==> config.mk <==
export PLATFORM = ihp-sg13g2
export DESIGN_NAME = prime_search_flat
export DESIGN_NICKNAME = d
export VERILOG_FILES = /design/src/rtl/prime_search_if.sv /design/src/rtl/prime_search.sv /design/src/flat_wrapper.sv
export SDC_FILE = /design/constraint.sdc
export NUM_CORES = 1
export LEC_CHECK = 0
export BUFFER_PORTS_ARGS = -buffer_cell sg13g2_buf_2
export CORE_ASPECT_RATIO = 0.9
export CORE_UTILIZATION = 52
export CTS_CLUSTER_DIAMETER = 150
export CTS_CLUSTER_SIZE = 6
export DETAILED_ROUTE_END_ITERATION = 10
export GPL_TIMING_DRIVEN = 0
export PLACE_DENSITY_LB_ADDON = 0.05
export SYNTH_ARGS = -nofsm -noshare
export SYNTH_HDL_FRONTEND = slang
export SYNTH_SLANG_ARGS = --single-unit
==> constraint.sdc <==
create_clock -name clk -period 6.9 [get_ports clk]
set_clock_uncertainty 0.2 [all_clocks]
set_input_delay 2.07 -clock clk [delete_from_list [all_inputs] [get_ports clk]]
set_output_delay 2.07 -clock clk [all_outputs]
set_load 0.005 [all_outputs]
==> src/rtl/prime_search_if.sv <==
// Tester and prime-stream signals between prime_search (master) and its environment (slave).
interface prime_search_if #(
   parameter int unsigned WIDTH = 64
) ();
   logic [WIDTH-1:0] test_x;
   logic             test_rst;
   logic             test_composite;
   logic             test_prime;
   logic [WIDTH-1:0] prime_data;
   logic             prime_valid;
   logic             prime_ready;

   modport master (
      output test_x, test_rst, prime_data, prime_valid,
      input  test_composite, test_prime, prime_ready
   );

   modport slave (
      input  test_x, test_rst, prime_data, prime_valid,
      output test_composite, test_prime, prime_ready
   );
endinterface

==> src/rtl/prime_search.sv <==
// Walks odd candidates upward from start_value, runs each through the external
// primality tester and streams accepted primes out on a valid/ready port.
module prime_search #(
   parameter int unsigned WIDTH          = 64,
   parameter int unsigned SETTLE_CYCLES  = 2,
   parameter int unsigned TIMEOUT_CYCLES = 4096
) (
   input  logic                clk,
   input  logic                rst,
   input  logic                start,
   input  logic [WIDTH-1:0]    start_value,
   input  logic [15:0]         count,
   input  logic                abort,
   prime_search_if.master      bus,
   output logic                busy,
   output logic                done,
   output logic                exhausted,
   output logic                timeout_err,
   output logic [31:0]         tested_cnt
);

   localparam int unsigned CNT_W  = 16;
   localparam int unsigned TCNT_W = 32;
   localparam int unsigned SUM_W  = WIDTH + 1;
   localparam int unsigned SW     = (SETTLE_CYCLES > 1) ? $clog2(SETTLE_CYCLES) : 1;
   localparam int unsigned WW     = (TIMEOUT_CYCLES > 1) ? $clog2(TIMEOUT_CYCLES) : 1;
   localparam logic [SW-1:0] SETTLE_LAST = SW'(SETTLE_CYCLES - 1);
   localparam logic [WW-1:0] WAIT_LAST   = WW'(TIMEOUT_CYCLES - 1);

   typedef enum logic [2:0] {IDLE, KICK, WAIT, EMIT, FIN} state_t;

   state_t             state_q, state_d;
   logic [WIDTH-1:0]   cand_q, cand_d;
   logic [CNT_W-1:0]   remaining_q, remaining_d;
   logic [SW-1:0]      settle_q, settle_d;
   logic [WW-1:0]      wait_q, wait_d;

   logic [WIDTH-1:0]   test_x_d, prime_data_d;
   logic               test_rst_d, prime_valid_d;
   logic               busy_d, done_d, exhausted_d, timeout_d;
   logic [TCNT_W-1:0]  tested_d;

   logic [WIDTH-1:0]   first_cand;
   logic [SUM_W-1:0]   adv_sum;
   logic [WIDTH-1:0]   adv_val;
   logic               adv_carry;
   logic               is_two;
   logic               advance;

   // First candidate: 2 for anything below 2, otherwise the lowest odd value >= start_value
   always_comb begin
      if (start_value < WIDTH'(2)) begin
         first_cand = WIDTH'(2);
      end else if (!start_value[0] && (start_value != WIDTH'(2))) begin
         first_cand = start_value + WIDTH'(1);
      end else begin
         first_cand = start_value;
      end
   end

   assign is_two    = (cand_q == WIDTH'(2));
   assign adv_sum   = {1'b0, cand_q} + SUM_W'(2);
   assign adv_val   = is_two ? WIDTH'(3) : adv_sum[WIDTH-1:0];
   assign adv_carry = !is_two && adv_sum[WIDTH];

   always_ff @(posedge clk or posedge rst) begin
      if (rst) begin
         state_q <= IDLE;
      end else begin
         state_q <= state_d;
      end
   end

   always_comb begin
      state_d       = state_q;
      cand_d        = cand_q;
      remaining_d   = remaining_q;
      settle_d      = settle_q;
      wait_d        = wait_q;
      test_x_d      = bus.test_x;
      test_rst_d    = bus.test_rst;
      prime_data_d  = bus.prime_data;
      prime_valid_d = bus.prime_valid;
      busy_d        = busy;
      done_d        = 1'b0;
      exhausted_d   = exhausted;
      timeout_d     = timeout_err;
      tested_d      = tested_cnt;
      advance       = 1'b0;

      unique case (state_q)
         IDLE: begin
            busy_d = 1'b0;
            if (start) begin
               busy_d      = 1'b1;
               exhausted_d = 1'b0;
               timeout_d   = 1'b0;
               tested_d    = '0;
               cand_d      = first_cand;
               remaining_d = count;
               if (count == CNT_W'(0)) begin
                  state_d = FIN;
                  done_d  = 1'b1;
               end else if (first_cand == WIDTH'(2)) begin
                  state_d       = EMIT;
                  prime_valid_d = 1'b1;
                  prime_data_d  = first_cand;
               end else begin
                  state_d    = KICK;
                  test_x_d   = first_cand;
                  test_rst_d = 1'b1;
                  settle_d   = '0;
                  tested_d   = TCNT_W'(1);
               end
            end
         end

         KICK: begin
            if (settle_q == SETTLE_LAST) begin
               state_d    = WAIT;
               test_rst_d = 1'b0;
               wait_d     = '0;
            end else begin
               settle_d = settle_q + SW'(1);
            end
         end

         // First WAIT cycle is skipped: the tester's flags are not meaningful right after restart
         WAIT: begin
            if ((wait_q != '0) && bus.test_composite) begin
               advance = 1'b1;
            end else if ((wait_q != '0) && bus.test_prime) begin
               state_d       = EMIT;
               prime_valid_d = 1'b1;
               prime_data_d  = cand_q;
            end else if (wait_q == WAIT_LAST) begin
               timeout_d = 1'b1;
               advance   = 1'b1;
            end else begin
               wait_d = wait_q + WW'(1);
            end
         end

         EMIT: begin
            if (bus.prime_ready) begin
               prime_valid_d = 1'b0;
               remaining_d   = remaining_q - CNT_W'(1);
               if (remaining_q == CNT_W'(1)) begin
                  state_d = FIN;
                  done_d  = 1'b1;
               end else begin
                  advance = 1'b1;
               end
            end
         end

         FIN: begin
            state_d = IDLE;
            busy_d  = 1'b0;
         end

         default: begin
            state_d = IDLE;
            busy_d  = 1'b0;
         end
      endcase

      // Shared candidate advance for rejects, timeouts and handshakes
      if (advance) begin
         if (adv_carry) begin
            exhausted_d = 1'b1;
            state_d     = FIN;
            done_d      = 1'b1;
         end else begin
            cand_d     = adv_val;
            state_d    = KICK;
            test_x_d   = adv_val;
            test_rst_d = 1'b1;
            settle_d   = '0;
            tested_d   = tested_cnt + TCNT_W'(1);
         end
      end

      if (busy && abort) begin
         state_d       = IDLE;
         prime_valid_d = 1'b0;
         busy_d        = 1'b0;
         done_d        = 1'b0;
      end

      if ((state_d == FIN) || (state_d == IDLE)) begin
         test_rst_d = 1'b1;
      end
   end

   always_ff @(posedge clk or posedge rst) begin
      if (rst) begin
         cand_q          <= '0;
         remaining_q     <= '0;
         settle_q        <= '0;
         wait_q          <= '0;
         bus.test_x      <= '0;
         bus.test_rst    <= 1'b1;
         bus.prime_data  <= '0;
         bus.prime_valid <= 1'b0;
         busy            <= 1'b0;
         done            <= 1'b0;
         exhausted       <= 1'b0;
         timeout_err     <= 1'b0;
         tested_cnt      <= '0;
      end else begin
         cand_q          <= cand_d;
         remaining_q     <= remaining_d;
         settle_q        <= settle_d;
         wait_q          <= wait_d;
         bus.test_x      <= test_x_d;
         bus.test_rst    <= test_rst_d;
         bus.prime_data  <= prime_data_d;
         bus.prime_valid <= prime_valid_d;
         busy            <= busy_d;
         done            <= done_d;
         exhausted       <= exhausted_d;
         timeout_err     <= timeout_d;
         tested_cnt      <= tested_d;
      end
   end

endmodule

==> src/flat_wrapper.sv <==
// flat-port wrapper written by rule: the top's interface ports become plain ports
module prime_search_flat 
#(
   parameter int unsigned WIDTH          = 64,
   parameter int unsigned SETTLE_CYCLES  = 2,
   parameter int unsigned TIMEOUT_CYCLES = 4096
)
  (clk, rst, start, start_value, count, abort, busy, done, exhausted, timeout_err, tested_cnt, bus_test_x, bus_test_rst, bus_prime_data, bus_prime_valid, bus_test_composite, bus_test_prime, bus_prime_ready);
  prime_search_if #(.WIDTH(WIDTH)) bus_i ();
  input  logic clk;
  input  logic rst;
  input  logic start;
  input  logic [WIDTH-1:0] start_value;
  input  logic [15:0] count;
  input  logic abort;
  output logic busy;
  output logic done;
  output logic exhausted;
  output logic timeout_err;
  output logic [31:0] tested_cnt;
  output wire logic [$bits(bus_i.test_x)-1:0] bus_test_x;
  output wire logic [$bits(bus_i.test_rst)-1:0] bus_test_rst;
  output wire logic [$bits(bus_i.prime_data)-1:0] bus_prime_data;
  output wire logic [$bits(bus_i.prime_valid)-1:0] bus_prime_valid;
  input wire logic [$bits(bus_i.test_composite)-1:0] bus_test_composite;
  input wire logic [$bits(bus_i.test_prime)-1:0] bus_test_prime;
  input wire logic [$bits(bus_i.prime_ready)-1:0] bus_prime_ready;
  assign bus_test_x = bus_i.test_x;
  assign bus_test_rst = bus_i.test_rst;
  assign bus_prime_data = bus_i.prime_data;
  assign bus_prime_valid = bus_i.prime_valid;
  assign bus_i.test_composite = bus_test_composite;
  assign bus_i.test_prime = bus_test_prime;
  assign bus_i.prime_ready = bus_prime_ready;
  prime_search #(.WIDTH(WIDTH), .SETTLE_CYCLES(SETTLE_CYCLES), .TIMEOUT_CYCLES(TIMEOUT_CYCLES)) u_core (.clk(clk), .rst(rst), .start(start), .start_value(start_value), .count(count), .abort(abort), .bus(bus_i), .busy(busy), .done(done), .exhausted(exhausted), .timeout_err(timeout_err), .tested_cnt(tested_cnt));
endmodule
# After elaboration in Yosys (flattened, before gate mapping)

Cells that the tools add are included.

Flip-flop bits (word level): 262
Word-level logic and storage cells: 163
Output and inout port bits: 166

Order comparisons: 1
Eq/ne operators: 26
Reduce and logical (&&, ||, !) cells: 22
$add $sub $neg: 6
Multiplexer cells: 94

Operators with widths:

| kind                                                         | count |
|---|---|
| two-way mux 64 bit                                           | 18 |
| two-way mux 32 bit                                           | 5 |
| == test 64 x 2 -> 1 bit (second input constant)              | 2 |
| one-hot mux 64 bit (2 select lines)                          | 1 |
| adder 64 x 2 -> 65 bit (second input constant)               | 1 |
| adder 64 x 1 -> 64 bit (second input constant)               | 1 |
| less-than comparator 64 x 2 -> 1 bit (second input constant) | 1 |
| != test 64 x 2 -> 1 bit (second input constant)              | 1 |
| two-way mux 12 bit                                           | 4 |
| two-way mux 1 bit                                            | 43 |
| adder 32 x 1 -> 32 bit (second input constant)               | 1 |
| two-way mux 16 bit                                           | 2 |
| one-hot mux 16 bit (2 select lines)                          | 1 |
| two-way mux 3 bit                                            | 10 |
| one-hot mux 12 bit (2 select lines)                          | 1 |
| == test 16 x 1 -> 1 bit (second input constant)              | 1 |
| zero test 16 bit                                             | 1 |
| subtractor 16 x 1 -> 16 bit (second input constant)          | 1 |
| adder 12 x 1 -> 12 bit (second input constant)               | 1 |
| == test 12 bit (second input constant)                       | 1 |
| != test 2 bit (second input constant)                        | 6 |
| one-hot mux 1 bit (2 select lines)                           | 6 |
| one-hot mux 3 bit (4 select lines)                           | 1 |
| nonzero test 12 bit                                          | 1 |
| 21 further kinds                                             | 38 |

# Depth between registers and ports, before layout

Gate-level depths: netlist of run 1.

Depth in word-level cells: 14
Gate-level depth with buffers: 14
Mapped depth without buffers: 7

# Least setup slack after synthesis of run 1

OpenSTA, ideal clock, no wires.

Path kind: input -> register
Start: in start_value[46]
End: reg, netlist name u_core.bus.prime_data[52]
Required time: 6,578 ps
Cell stages on the path: 8
Arrival: 3,244 ps
Path slack: 3,334 ps
Cells stage by stage: nor4_1 -> nand4_1 -> nor3_1 -> nand4_1 -> a221oi_1 -> buf_1 -> buf_2 -> mux2_1

Word-level cells in the longest chain between the ends: 8
Elaborated cells on any way between the ends: 13
Classes of those cells: 1 x add/sub; 1 x order compare; 3 x eq/ne; 6 x mux; 2 x reduce/logical

RTL lines:

| element                                                         | line               | RTL |
|---|---|---|
| start: declaration                                              | flat_wrapper.sv:13 | `input logic [WIDTH-1:0] start_value;` |
| branches (longest 3 deep; another with adder 64 x 1 -> 64 bit)  | --                 |  |
| two-way mux 64 bit (*)                                          | prime_search.sv:52 | `if (start_value < WIDTH'(2)) begin` |
| branches (longest 4 deep; another with == test 64 x 2 -> 1 bit) | --                 |  |

Every way passes the cells marked *. The select of a mux whose other input is x is not followed.
A chain may end at the register's enable or synchronous reset.

# Worst setup path in the final report of run 1

Start: in start_value[37]
End: reg, netlist name u_core.bus.test_x[61]

Word-level cells in the longest chain between the ends: 11
Elaborated cells on any way between the ends: 13
Classes of those cells: 1 x add/sub; 1 x order compare; 2 x eq/ne; 8 x mux; 1 x reduce/logical

RTL lines:

| element                                                        | line                | RTL |
|---|---|---|
| branches (longest 3 deep; another with adder 64 x 1 -> 64 bit) | --                  |  |
| two-way mux 64 bit (*)                                         | prime_search.sv:52  |  |
| == test 64 x 2 -> 1 bit                                        | prime_search.sv:104 | `end else if (first_cand == WIDTH'(2)) begin` |
| two-way mux 64 bit (*)                                         | prime_search.sv:104 |  |
| two-way mux 64 bit (*)                                         | prime_search.sv:101 | `if (count == CNT_W'(0)) begin` |
| two-way mux 64 bit (*)                                         | prime_search.sv:94  | `if (start) begin` |
| two-way mux 64 bit (*)                                         | prime_search.sv:91  | `unique case (state_q)` |
| two-way mux 64 bit                                             | prime_search.sv:170 | `if (adv_carry) begin` |
| two-way mux 64 bit (*)                                         | prime_search.sv:169 | `if (advance) begin` |
| net u_core.test_x_d[61]                                        | prime_search.sv:38  | `logic [WIDTH-1:0] test_x_d, prime_data_d;` |

Mark *: on every way through the listed nets, which the timed path passes.

==> results of run 1 <==
[state kept, by name, indices dropped and copies added, names as in the netlist]
register / count
u_core.busy: 1
u_core.bus.test_rst: 1
u_core.state_q: 2
u_core.done: 1
u_core.bus.prime_data: 64
u_core.wait_q: 12
u_core.exhausted: 1
u_core.remaining_q: 16
u_core.cand_q: 64
u_core.tested_cnt: 32
u_core.bus.prime_valid: 1
u_core.timeout_err: 1
u_core.settle_q: 1
u_core.bus.test_x: 64
[power by group through the flow]
stage	combinational [W]	sequential [W]	clock, W
after CTS	0.00225	0.00310	0.00162
after global placement	0.00209	0.00316	0
after detailed placement	0.00223	0.00311	0
after floorplan	0.00132	0.00310	0
after global routing	0.00246	0.00315	0.00169
final	0.00227	0.00310	0.00163
[worst max-delay path, cell delays in order]
cell and delay (ps):
buf_2 110, nor4_1 250, nand4_1 350, nor3_1 380
nand3_1 430, nand2_1 80, buf_2 130, buf_1 220
buf_1 190, buf_1 250, nand3_1 170, nand3_1 70
[layout make-up]
cell class                      instances  area (um2)  area share
Multi-Input combinational cell       1124       12000       0.367
Timing Repair Buffer                  387        3270       0.100
Clock buffer                           58        2410      0.0740
Inverter                              106         577      0.0177
Buffer                                168        1610      0.0492
Sequential cell                       261       12800       0.392
[metrics by stage]
stage                     power [W]  hold WS (ps)
after detailed placement    0.00535          91.3
after global routing        0.00729           108
after CTS                   0.00697          98.6
after floorplan             0.00443          73.3
after global placement      0.00525          82.7
final                       0.00701          98.7
[logic make-up after synthesis]
logic type      synth area share
mux                       0.0903
compound gates             0.132
flops                      0.475
buf+inv                   0.0810
simple gates               0.189
xor+xnor                  0.0334
[synthesized netlist by cell type]
library cell  number
and2_1            43
xor2_1            26
nand2_1          121
or2_1             12
or4_1              6
buf_4             18
o21ai_1          168
a21oi_1           91
buf_8             11
nand3b_1           7
a221oi_1           4
nor3_2             4
nor2_1           119
nand4_1           43
mux2_1           134
a21o_1            33
dfrbpq_1         261
nor2b_1            3
buf_1             97
nor4_1            53
a22oi_1           66
and4_1            12
buf_2             42
xnor2_1           36
nand2b_1          12
nor4_2             3
and3_1             8
nor3_1            29
inv_1            106
nand3_1           91
[how the worst min path moves through the flow]
stage,endpoint,slack (ps)
2_1_floorplan,u_core.remaining_q[15]$_DFFE_PP0P_,70
3_3_place_gp,u_core.bus.test_x[0]$_DFF_PP0_,80
3_5_place_dp,u_core.bus.test_x[16]$_DFF_PP0_,90
4_1_cts,u_core.bus.test_x[16]$_DFF_PP0_,100
5_1_grt,u_core.bus.test_x[17]$_DFF_PP0_,110
6_report,u_core.bus.test_x[6]$_DFF_PP0_,100
[layer usage]
layer,part of all wire,up-vias
Metal2,0.46,6931
Metal5,0.0065,-
Metal3,0.47,673
Metal1,-,6867
Metal4,0.061,22
==> metrics.md, run 1 <==
| Metric | Value |
|---|---|
| Pwr/cell area | `215 nW/um2` |
| Synth cell types | `30` |
| Post-Layout Inst Area | `32,600 um2` |
| Metal2 WL | `36,800 um` |
| Status | `complete, no violations` |
| Peak supply drop | `0.00601 V` |
| Period utilisation layout | `0.685` |
| TritonCTS clock tree | `done` |
| Hold Path Cell Cnt | `2` |
| CTS Buf Count | `53` |
| Seq/Total Area, Yosys | `0.475` |
| Post-CTS resize count | `0` |
| Placed cell areas | `30,200 um2` |
| TNS Setup | `0 ps` |
| Remaining global-route overflow | `0` |
| Die ar. | `69,000 um2` |
| Hold Crit Class | `flop to flop` |
| Combinational Power Share | `0.324` |
| Die Span X | `275 um` |
| Post-route minimum period | `4730 ps` |
| Synth Area per Inst | `16.2 um2` |
| Main area contributors after synthesis | `dfrbpq_1, mux2_1, o21ai_1` |
| Unrepaired setup endpoints after global routing | `no` |
| Worst Path Required | `6890 ps` |
| Synth-to-Final Area Change | `21.1%` |
| IO Pins | `253` |
| Metal2 Resource Use GR | `0.348` |
| First-pass GRT wire length | `114,000 um` |
| Fin util | `0.643` |
| Sequential Power Share | `0.443` |
| Largest net degree at the start of global routing | `9` |
| Core area | `50,700 um2` |
| CP startpoint kind | `primary input` |
| Initial antenna violation count | `0` |
| Row count | `56` |
| Most common library cell in the layout ignoring fill and taps | `buf_2` |
| FF-to-FF End | `u_core.bus.test_x[33]$_DFF_PP0_` |
| Commonest cells after routing, fill and taps aside | `buf_2, dfrbpq_1, buf_1` |
| Clk pwr share | `0.233` |
| Max FO, Critical Path | `8` |
| Share of the synthesized area in the top cell type | `0.475` |
| Vias in the first global route | `14,222` |
| Synth warnings | `1` |
| Busiest grt layer | `Metal2` |
| Non-Filler Instances | `2,104` |
| DP Wirelength | `64,200 um` |
| Post-Route WL | `79,600 um` |
| Height of the die | `251 um` |
| Reg2reg path depth | `16` |
| Number of remaining DRC errors | `0` |
| Final setup violation count | `0` |
| Fin worst setup slack | `2170 ps` |
| RR Startpoint | `u_core.cand_q[1]$_DFF_PP0_` |
| Ratio of cells with drive above 1 in the final layout | `0.184` |
| Critical Path End | `u_core.bus.test_x[61]$_DFF_PP0_` |
| Grt Metal4 use | `0.00438` |
| HP Start | `u_core.bus.test_x[6]$_DFF_PP0_` |
| Pins over their fanout limit | `0` |
| Crit path DAT | `4720 ps` |
| Fill count | `2,619` |
| Metal3 Track Usage GR | `0.248` |
| Post-synthesis cell area | `26,900 um2` |
| Tapcells | `0` |
| Setup Crit Path Kind | `primary input to flop` |
| Port bufs | `252` |
| WL/cell | `37.8 um` |
| WL Metal3 | `37,500 um` |
| Crit. End Element | `flop` |
| ANT cells | `0` |
| Switch Pwr | `0.00201 W` |
| DRT Pass-1 Iters | `5` |
| Yosys reg bits | `261` |
| Sw frac | `0.287` |
| CP startpoint | `start_value[37]` |
| Clock Pin Slew Worst Setup and Hold Paths | `20 ps` |
| R2R setup slack | `3630 ps` |
| CTS root buf | `buf_8` |
| Worst Tran Pin Value | `426 ps` |
| Dominant cell type by area after synthesis | `dfrbpq_1` |
| Pleak | `1340 nW` |
| Latest clock arrival within the worst-skew pair | `330 ps` |
| Placer congestion estimate | `0.538` |
| Hold violation total from the final report | `0` |
| # hold bufs at CTS | `0` |
| Iter 0 DRT Violations | `1,023` |
| Routed wl Metal4 | `4820 um` |
| Max Fclk | `0.212 GHz` |
| Routed Antenna Nets | `0` |
| Vias per inst | `6.89` |
| Longest Clk Path Bufs | `3` |
| Final #Nets | `2,188` |
| All-Layer GR Usage | `0.148` |
| Syn nets | `1,746` |
| Placed Instances | `2,046` |
| Max cap viols | `0` |
| Post-Syn Instances | `1,659` |
| H-tree depth | `3` |
| Total vias in the final route | `14,493` |
| DP Worst Slack | `1840 ps` |
| Setup Fix Bufs, Post-CTS | `0` |
| Cell internal pwr | `0.00499 W` |
| Slew headroom | `0.830` |
| Initial Utilization | `0.531` |
| Clock Sinks | `261` |
| Max-slew violations | `0` |
Note: power is estimated with default switching activity, not from simulation.
==> run 2: changes to the inputs <==
--- a/config.mk
+++ b/config.mk
@@ -7,7 +7,7 @@
 export LEC_CHECK = 0
 export BUFFER_PORTS_ARGS = -buffer_cell sg13g2_buf_2
 export CORE_ASPECT_RATIO = 0.9
-export CORE_UTILIZATION = 52
+export CORE_UTILIZATION = 55
 export CTS_CLUSTER_DIAMETER = 150
 export CTS_CLUSTER_SIZE = 6
 export DETAILED_ROUTE_END_ITERATION = 10
==> constraint.sdc (replaced) <==
create_clock -name clk -period 4.6 [get_ports clk]
set_clock_uncertainty 0.2 [all_clocks]
set_input_delay 1.38 -clock clk [delete_from_list [all_inputs] [get_ports clk]]
set_output_delay 1.38 -clock clk [all_outputs]
set_load 0.005 [all_outputs]
==> run 2 against run 1 <==
- wire length is 0.17% lower
- via count rose by 0.83%
- first-iteration DRC count up 19%
- hold slack worse by 5.8 ps
- core utilization up 3.0 points
- design area hardly changed
- worst setup slack got worse by 1500 ps
- critical path depth fell by 1
- flip-flop and latch count is the same
- clock-buffer cell count unchanged
- die area shrank 4.7%
==> metrics.md, run 2 (synthesis gave the netlist of run 1 again) <==
| Metric | Value |
|---|---|
| Placer congestion estimate | `0.535 (was 0.538)` |
| Iter 0 DRT Violations | `1,215 (was 1,023)` |
| Switch Pwr | `0.00304 W (was 0.00201 W)` |
| Max FO, Critical Path | `8 (unchanged)` |
| Worst Path Required | `4600 ps (was 6890 ps)` |
| Synth-to-Final Area Change | `21.1% (about the same)` |
| Largest net degree at the start of global routing | `9 (unchanged)` |
| Ratio of cells with drive above 1 in the final layout | `0.185 (was 0.184)` |
| Pleak | `1200 nW (was 1340 nW)` |
| Tapcells | `0 (unchanged)` |
| DP Wirelength | `63,600 um (was 64,200 um)` |
| ANT cells | `0 (unchanged)` |
| Max Fclk | `0.254 GHz` |
| Initial antenna violation count | `0 (unchanged)` |
| Crit path DAT | `3930 ps (was 4720 ps)` |
| # hold bufs at CTS | `0 (unchanged)` |
| Clock Sinks | `261 (unchanged)` |
| TNS Setup | `0 ps (unchanged)` |
| Setup Fix Bufs, Post-CTS | `0 (unchanged)` |
| Combinational Power Share | `0.325 (was 0.324)` |
| Die Span X | `268 um (was 275 um)` |
| Hold Path Cell Cnt | `2 (unchanged)` |
| Max-slew violations | `0 (unchanged)` |
| CTS root buf | `buf_8 (unchanged)` |
| Pwr/cell area | `323 nW/um2 (was 215 nW/um2)` |
| Slew headroom | `0.814 (was 0.830)` |
| Metal2 WL | `36,500 um (was 36,800 um)` |
| Number of remaining DRC errors | `0 (unchanged)` |
| H-tree depth | `3 (unchanged)` |
| Highest metal used | `Metal5 (unchanged)` |
| Post-route minimum period | `3940 ps` |
| IO Pins | `253 (unchanged)` |
| Final #Nets | `2,187 (was 2,188)` |
| Routed Antenna Nets | `0 (unchanged)` |
| TritonCTS clock tree | `done (unchanged)` |
| Core area | `48,400 um2 (was 50,700 um2)` |
| Unrepaired setup endpoints after global routing | `no (unchanged)` |
| Routed wl Metal4 | `5730 um (was 4820 um)` |
| Pins over their fanout limit | `0 (unchanged)` |
| Peak supply drop | `0.00464 V (was 0.00601 V)` |
| DP Worst Slack | `372 ps (was 1840 ps)` |
| Post-CTS resize count | `0 (unchanged)` |
| Setup Crit Path Kind | `primary input to flop (unchanged)` |
| Latest clock arrival within the worst-skew pair | `330 ps (about the same)` |
| Commonest cells after routing, fill and taps aside | `buf_2, dfrbpq_1, buf_1 (unchanged)` |
| WL/cell | `37.8 um (about the same)` |
| RR Startpoint | `u_core.cand_q[1]$_DFF_PP0_ (unchanged)` |
| Fill count | `2,395 (was 2,619)` |
| R2R setup slack | `1390 ps (was 3630 ps)` |
| All-Layer GR Usage | `0.155 (was 0.148)` |
| Final setup violation count | `0 (unchanged)` |
| HP Start | `u_core.bus.test_x[7]$_DFF_PP0_ (was u_core.bus.test_x[6]$_DFF_PP0_)` |
| Height of the die | `245 um (was 251 um)` |
| Sw frac | `0.289 (was 0.287)` |
| Fin util | `0.674 (was 0.643)` |
| Worst hold path endpoint | `u_core.bus.test_x[7]$_DFF_PP0_ (was u_core.bus.test_x[6]$_DFF_PP0_)` |
| Post-Route WL | `79,500 um (was 79,600 um)` |
| Non-Filler Instances | `2,103 (was 2,104)` |
| Placed Instances | `2,045 (was 2,046)` |
| Longest Clk Path Bufs | `3 (unchanged)` |
| Remaining global-route overflow | `0 (unchanged)` |
| Total vias in the final route | `14,613 (was 14,493)` |
| Vias per inst | `6.95 (was 6.89)` |
| Max cap viols | `0 (unchanged)` |
| DRT Pass-1 Iters | `5 (unchanged)` |
| Crit. End Element | `flop (unchanged)` |
| Most common library cell in the layout ignoring fill and taps | `buf_2 (unchanged)` |
| Fin worst setup slack | `664 ps (was 2170 ps)` |
| Sequential Power Share | `0.442 (was 0.443)` |
| Vias in the first global route | `14,180 (was 14,222)` |
| Initial Utilization | `0.557 (was 0.531)` |
| Period utilisation layout | `0.856` |
| First-pass GRT wire length | `115,000 um (was 114,000 um)` |
| CTS Buf Count | `53 (unchanged)` |
| Top Registers | `u_core.bus.prime_data: 64 flops, u_core.bus.test_x: 64 flops, u_core.cand_q: 64 flops (unchanged)` |
| WL Metal3 | `36,700 um (was 37,500 um)` |
| Row count | `55 (was 56)` |
| Die ar. | `65,700 um2 (was 69,000 um2)` |
| Port bufs | `252 (unchanged)` |
| FF-to-FF End | `u_core.cand_q[59]$_DFF_PP0_ (was u_core.bus.test_x[33]$_DFF_PP0_)` |
| Reg2reg path depth | `16 (unchanged)` |
| Clk pwr share | `0.232 (was 0.233)` |
| CP startpoint kind | `primary input (unchanged)` |
| Worst Tran Pin Value | `467 ps (was 426 ps)` |
| Cell internal pwr | `0.00749 W (was 0.00499 W)` |
| Hold violation total from the final report | `0 (unchanged)` |
| Hold Crit Class | `flop to flop (unchanged)` |
| Clock Pin Slew Worst Setup and Hold Paths | `20 ps (about the same)` |
| Status | `complete, no violations (unchanged)` |
-- run 2: power groups by stage --
| stage | registers, W | clock network, W | logic [W] |
|---|---|---|---|
| finish | 0.00466 | 0.00245 | 0.00343 |
| global placement | 0.00469 | 0 | 0.00312 |
| detailed placement | 0.00467 | 0 | 0.00335 |
| floorplan | 0.00463 | 0 | 0.00199 |
| CTS | 0.00466 | 0.00243 | 0.00337 |
| global route | 0.00472 | 0.00252 | 0.00369 |
-- run 2: critical path, stage by stage --
cell	delay (ps)
buf_2	100
nor4_1	250
nand4_1	320
nor3_1	320
nand4_1	180
a221oi_1	150
buf_1	210
buf_1	300
buf_2	230
buf_1	270
mux2_1	220
-- run 2: area by class of cell --
class / count / area (um2) / area share
inverters: 106 / 579 / 0.0177
repair buffers: 386 / 3260 / 0.0999
clock buffers: 58 / 2410 / 0.0740
plain buffers: 168 / 1610 / 0.0492
multi-input cells: 1124 / 12000 / 0.367
flip-flops and latches: 261 / 12800 / 0.392
-- run 2: metrics by stage --
step / power [W] / hold slack [ps] / cell area (um2)
3_3_place_gp: 0.00781 / 83.2 / 29200
5_1_grt: 0.0109 / 108 / 32600
3_5_place_dp: 0.00802 / 90.0 / 30200
6_report: 0.0105 / 92.9 / 32600
2_1_floorplan: 0.00661 / 73.3 / 26900
4_1_cts: 0.0105 / 99.5 / 32600
-- run 2: worst max path at each step --
| stage | start | to | cells past startpoint |
|---|---|---|---|
| 2_1_floorplan | rst | u_core.bus.prime_data[0]$_DFFE_PP0P_ | 1 |
| 3_3_place_gp | rst | u_core.tested_cnt[6]$_DFF_PP0_ | 2 |
| 3_5_place_dp | start_value[37] | u_core.bus.prime_data[61]$_DFFE_PP0P_ | 11 |
| 4_1_cts | start_value[37] | u_core.bus.prime_data[52]$_DFFE_PP0P_ | 11 |
| 5_1_grt | start_value[37] | u_core.bus.prime_data[58]$_DFFE_PP0P_ | 11 |
| 6_report | start_value[37] | u_core.bus.prime_data[60]$_DFFE_PP0P_ | 11 |
-- run 2: metal layers --
metal / vias to the layer above / global-route usage
Metal4: 40 / 0.00579
Metal2: 6904 / 0.366
Metal5: - / 0.00240
Metal3: 799 / 0.257
Metal1: 6870 / -
==> run 3: changes to the inputs <==
--- a/config.mk
+++ b/config.mk
@@ -8,6 +8,7 @@
 export BUFFER_PORTS_ARGS = -buffer_cell sg13g2_buf_2
 export CORE_ASPECT_RATIO = 0.9
 export CORE_UTILIZATION = 55
+export CTS_BUF_LIST = sg13g2_buf_8
 export CTS_CLUSTER_DIAMETER = 150
 export CTS_CLUSTER_SIZE = 6
 export DETAILED_ROUTE_END_ITERATION = 10
==> run 3 against run 2 <==
- global-route usage decreased by 0.11 points
- combinational power about the same
- cell count unchanged
- wire length decreased by 0.52%
- clock-buffer cell count unchanged
- design area decreased by 3.2%
- sequential power about the same
- register-to-register slack about the same
- hold slack improved by 4.0 ps
- total power decreased by 8.4%
==> metrics.md, run 3 (synthesis gave the netlist of run 1 again) <==
| Metric | Value |
|---|---|
| Fin util | `0.652 (was 0.674)` |
| CTS Buf Count | `53 (unchanged)` |
| Ratio of cells with drive above 1 in the final layout | `0.185 (unchanged)` |
| Period utilisation layout | `0.889 (was 0.856)` |
| Final setup violation count | `0 (unchanged)` |
| Core area | `48,400 um2 (unchanged)` |
| Initial antenna violation count | `0 (unchanged)` |
| Initial Utilization | `0.557 (unchanged)` |
| H-tree depth | `3 (unchanged)` |
| WL/cell | `37.6 um (was 37.8 um)` |
| Pleak | `1230 nW (was 1200 nW)` |
| Peak supply drop | `0.00850 V (was 0.00464 V)` |
| Longest Clk Path Bufs | `3 (unchanged)` |
| Total vias in the final route | `14,598 (was 14,613)` |
| Tapcells | `0 (unchanged)` |
| Commonest cells after routing, fill and taps aside | `buf_2, dfrbpq_1, buf_1 (unchanged)` |
| CTS root buf | `buf_8 (unchanged)` |
| Most common library cell in the layout ignoring fill and taps | `buf_2 (unchanged)` |
| Most frequent cell on the critical path | `buf_1 (unchanged)` |
| DRT Pass-1 Iters | `5 (unchanged)` |
| Final #Nets | `2,187 (unchanged)` |
| Placer congestion estimate | `0.535 (unchanged)` |
| Sw frac | `0.301 (was 0.289)` |
| Post-Route WL | `79,100 um (was 79,500 um)` |
| DP Wirelength | `63,600 um (unchanged)` |
| Setup Crit Path Kind | `primary input to flop (unchanged)` |
| Max cap viols | `0 (unchanged)` |
| Remaining global-route overflow | `0 (unchanged)` |
| TritonCTS clock tree | `done (unchanged)` |
| Height of the die | `245 um (unchanged)` |
| Post-route minimum period | `4090 ps (was 3940 ps)` |
| Hold violation total from the final report | `0 (unchanged)` |
| Slew headroom | `0.807 (was 0.814)` |
| Port bufs | `252 (unchanged)` |
| ANT cells | `0 (unchanged)` |
| Number of remaining DRC errors | `0 (unchanged)` |
| TNS Setup | `0 ps (unchanged)` |
| Critical path cell sequence | `buf_2 -> nor4_1 -> nand4_1 -> nor3_1 -> nand4_1 -> a221oi_1 -> buf_1 -> buf_1 -> buf_2 -> buf_1 -> mux2_1 (unchanged)` |
| Vias in the first global route | `14,138 (was 14,180)` |
| Clk pwr share | `0.163 (was 0.232)` |
| Row count | `55 (unchanged)` |
| CP startpoint kind | `primary input (unchanged)` |
| Setup Fix Bufs, Post-CTS | `0 (unchanged)` |
| Hold Crit Class | `flop to flop (unchanged)` |
| Crit path DAT | `4060 ps (was 3930 ps)` |
| WL Metal3 | `36,900 um (was 36,700 um)` |
| All-Layer GR Usage | `0.154 (was 0.155)` |
| Metal2 WL | `36,400 um (was 36,500 um)` |
| Sequential Power Share | `0.482 (was 0.442)` |
| Reg2reg path depth | `16 (unchanged)` |
| Latest clock arrival within the worst-skew pair | `300 ps (was 330 ps)` |
| Vias per inst | `6.94 (was 6.95)` |
| Iter 0 DRT Violations | `1,342 (was 1,215)` |
| First-pass GRT wire length | `114,000 um (was 115,000 um)` |
| Top Registers | `u_core.bus.prime_data: 64 flops, u_core.bus.test_x: 64 flops, u_core.cand_q: 64 flops (unchanged)` |
| Routed wl Metal4 | `5490 um (was 5730 um)` |
| Worst Path Required | `4570 ps (was 4600 ps)` |
| Max FO, Critical Path | `8 (unchanged)` |
| Clock Sinks | `261 (unchanged)` |
| IO Pins | `253 (unchanged)` |
| CP max stage cell | `nor3_1 (was nand4_1)` |
| Largest net degree at the start of global routing | `9 (unchanged)` |
| Die ar. | `65,700 um2 (unchanged)` |
| Switch Pwr | `0.00291 W (was 0.00304 W)` |
| Pins over their fanout limit | `0 (unchanged)` |
| Synth-to-Final Area Change | `17.2% (was 21.1%)` |
| Max Fclk | `0.244 GHz (was 0.254 GHz)` |
| Pwr/cell area | `306 nW/um2 (was 323 nW/um2)` |
| Slowest stage delay, CP | `370 ps (was 320 ps)` |
| Total chip power | `0.00965 W (was 0.0105 W)` |
| Crit. End Element | `flop (unchanged)` |
| Post-CTS resize count | `0 (unchanged)` |
| Unrepaired setup endpoints after global routing | `no (unchanged)` |
| Max-slew violations | `0 (unchanged)` |
| Routed Antenna Nets | `0 (unchanged)` |
| Worst Tran Pin Value | `484 ps (was 467 ps)` |
| # hold bufs at CTS | `0 (unchanged)` |
| Combinational Power Share | `0.354 (was 0.325)` |
| Status | `complete, no violations (unchanged)` |
| Clock Pin Slew Worst Setup and Hold Paths | `30 ps (was 20 ps)` |
| Cell internal pwr | `0.00674 W (was 0.00749 W)` |
| Hold Path Cell Cnt | `2 (unchanged)` |
| Die Span X | `268 um (unchanged)` |
==> run 3: path summary, 6_finish.rpt <==
check	startpoint	end	slack, ps
setup / recovery	start_value[46]	u_core.bus.prime_data[60]$_DFFE_PP0P_	510
hold / removal	u_core.bus.test_x[7]$_DFF_PP0_	u_core.bus.test_x[7]$_DFF_PP0_	100
setup reg to reg	u_core.cand_q[1]$_DFF_PP0_	u_core.bus.test_x[33]$_DFF_PP0_	1390
hold reg to reg	u_core.bus.test_x[7]$_DFF_PP0_	u_core.bus.test_x[7]$_DFF_PP0_	100
max in group asynchronous	rst	u_core.bus.test_x[19]$_DFF_PP0_	1790
min in group asynchronous	rst	u_core.settle_q$_DFF_PP0_	1440
==> run 3: power groups by stage <==
stage | registers [W] | clock network, W | logic (W)
after floorplan | 0.00463 | 0 | 0.00199
after global placement | 0.00469 | 0 | 0.00312
after detailed placement | 0.00467 | 0 | 0.00335
after CTS | 0.00465 | 0.00156 | 0.00337
after global routing | 0.00471 | 0.00165 | 0.00369
final | 0.00465 | 0.00158 | 0.00342
==> run 3: routing by layer <==
layer   vias up  share of wire  GRT usage
Metal1     6870              -          -
Metal2     6899           0.46      0.364
Metal3      795           0.47      0.256
Metal4       34          0.069    0.00618
Metal5        -         0.0039   0.000574
==> run 3: final cells by class <==
type                            count  area [um2]
Sequential cell                   261       12800
Buffer                            168        1610
Fill cell                        2471       16800
Timing Repair Buffer              386        3260
Multi-Input combinational cell   1124       12000
Clock buffer                       58        1370
Inverter                          106         579
==> run 3: worst max-delay path, delay by kind of cell <==
kind,cells,cell delay (ps)
and+or+nand+nor,4,1190
buffers and inverters,5,1120
muxes,1,220
AOI/OAI and AO/OA,1,150
==> run 3: per-stage QoR <==
stage | instance area [um2] | std cells | worst slack [ps] | hold WS [ps]
CTS | 31600 | 2103 | 680 | 101
global placement | 29200 | 1911 | -492 | 83.2
floorplan | 26900 | 1659 | 582 | 73.3
detailed placement | 30200 | 2045 | 372 | 90.0
global route | 31600 | 2103 | 517 | 113
finish | 31600 | 2103 | 509 | 96.9
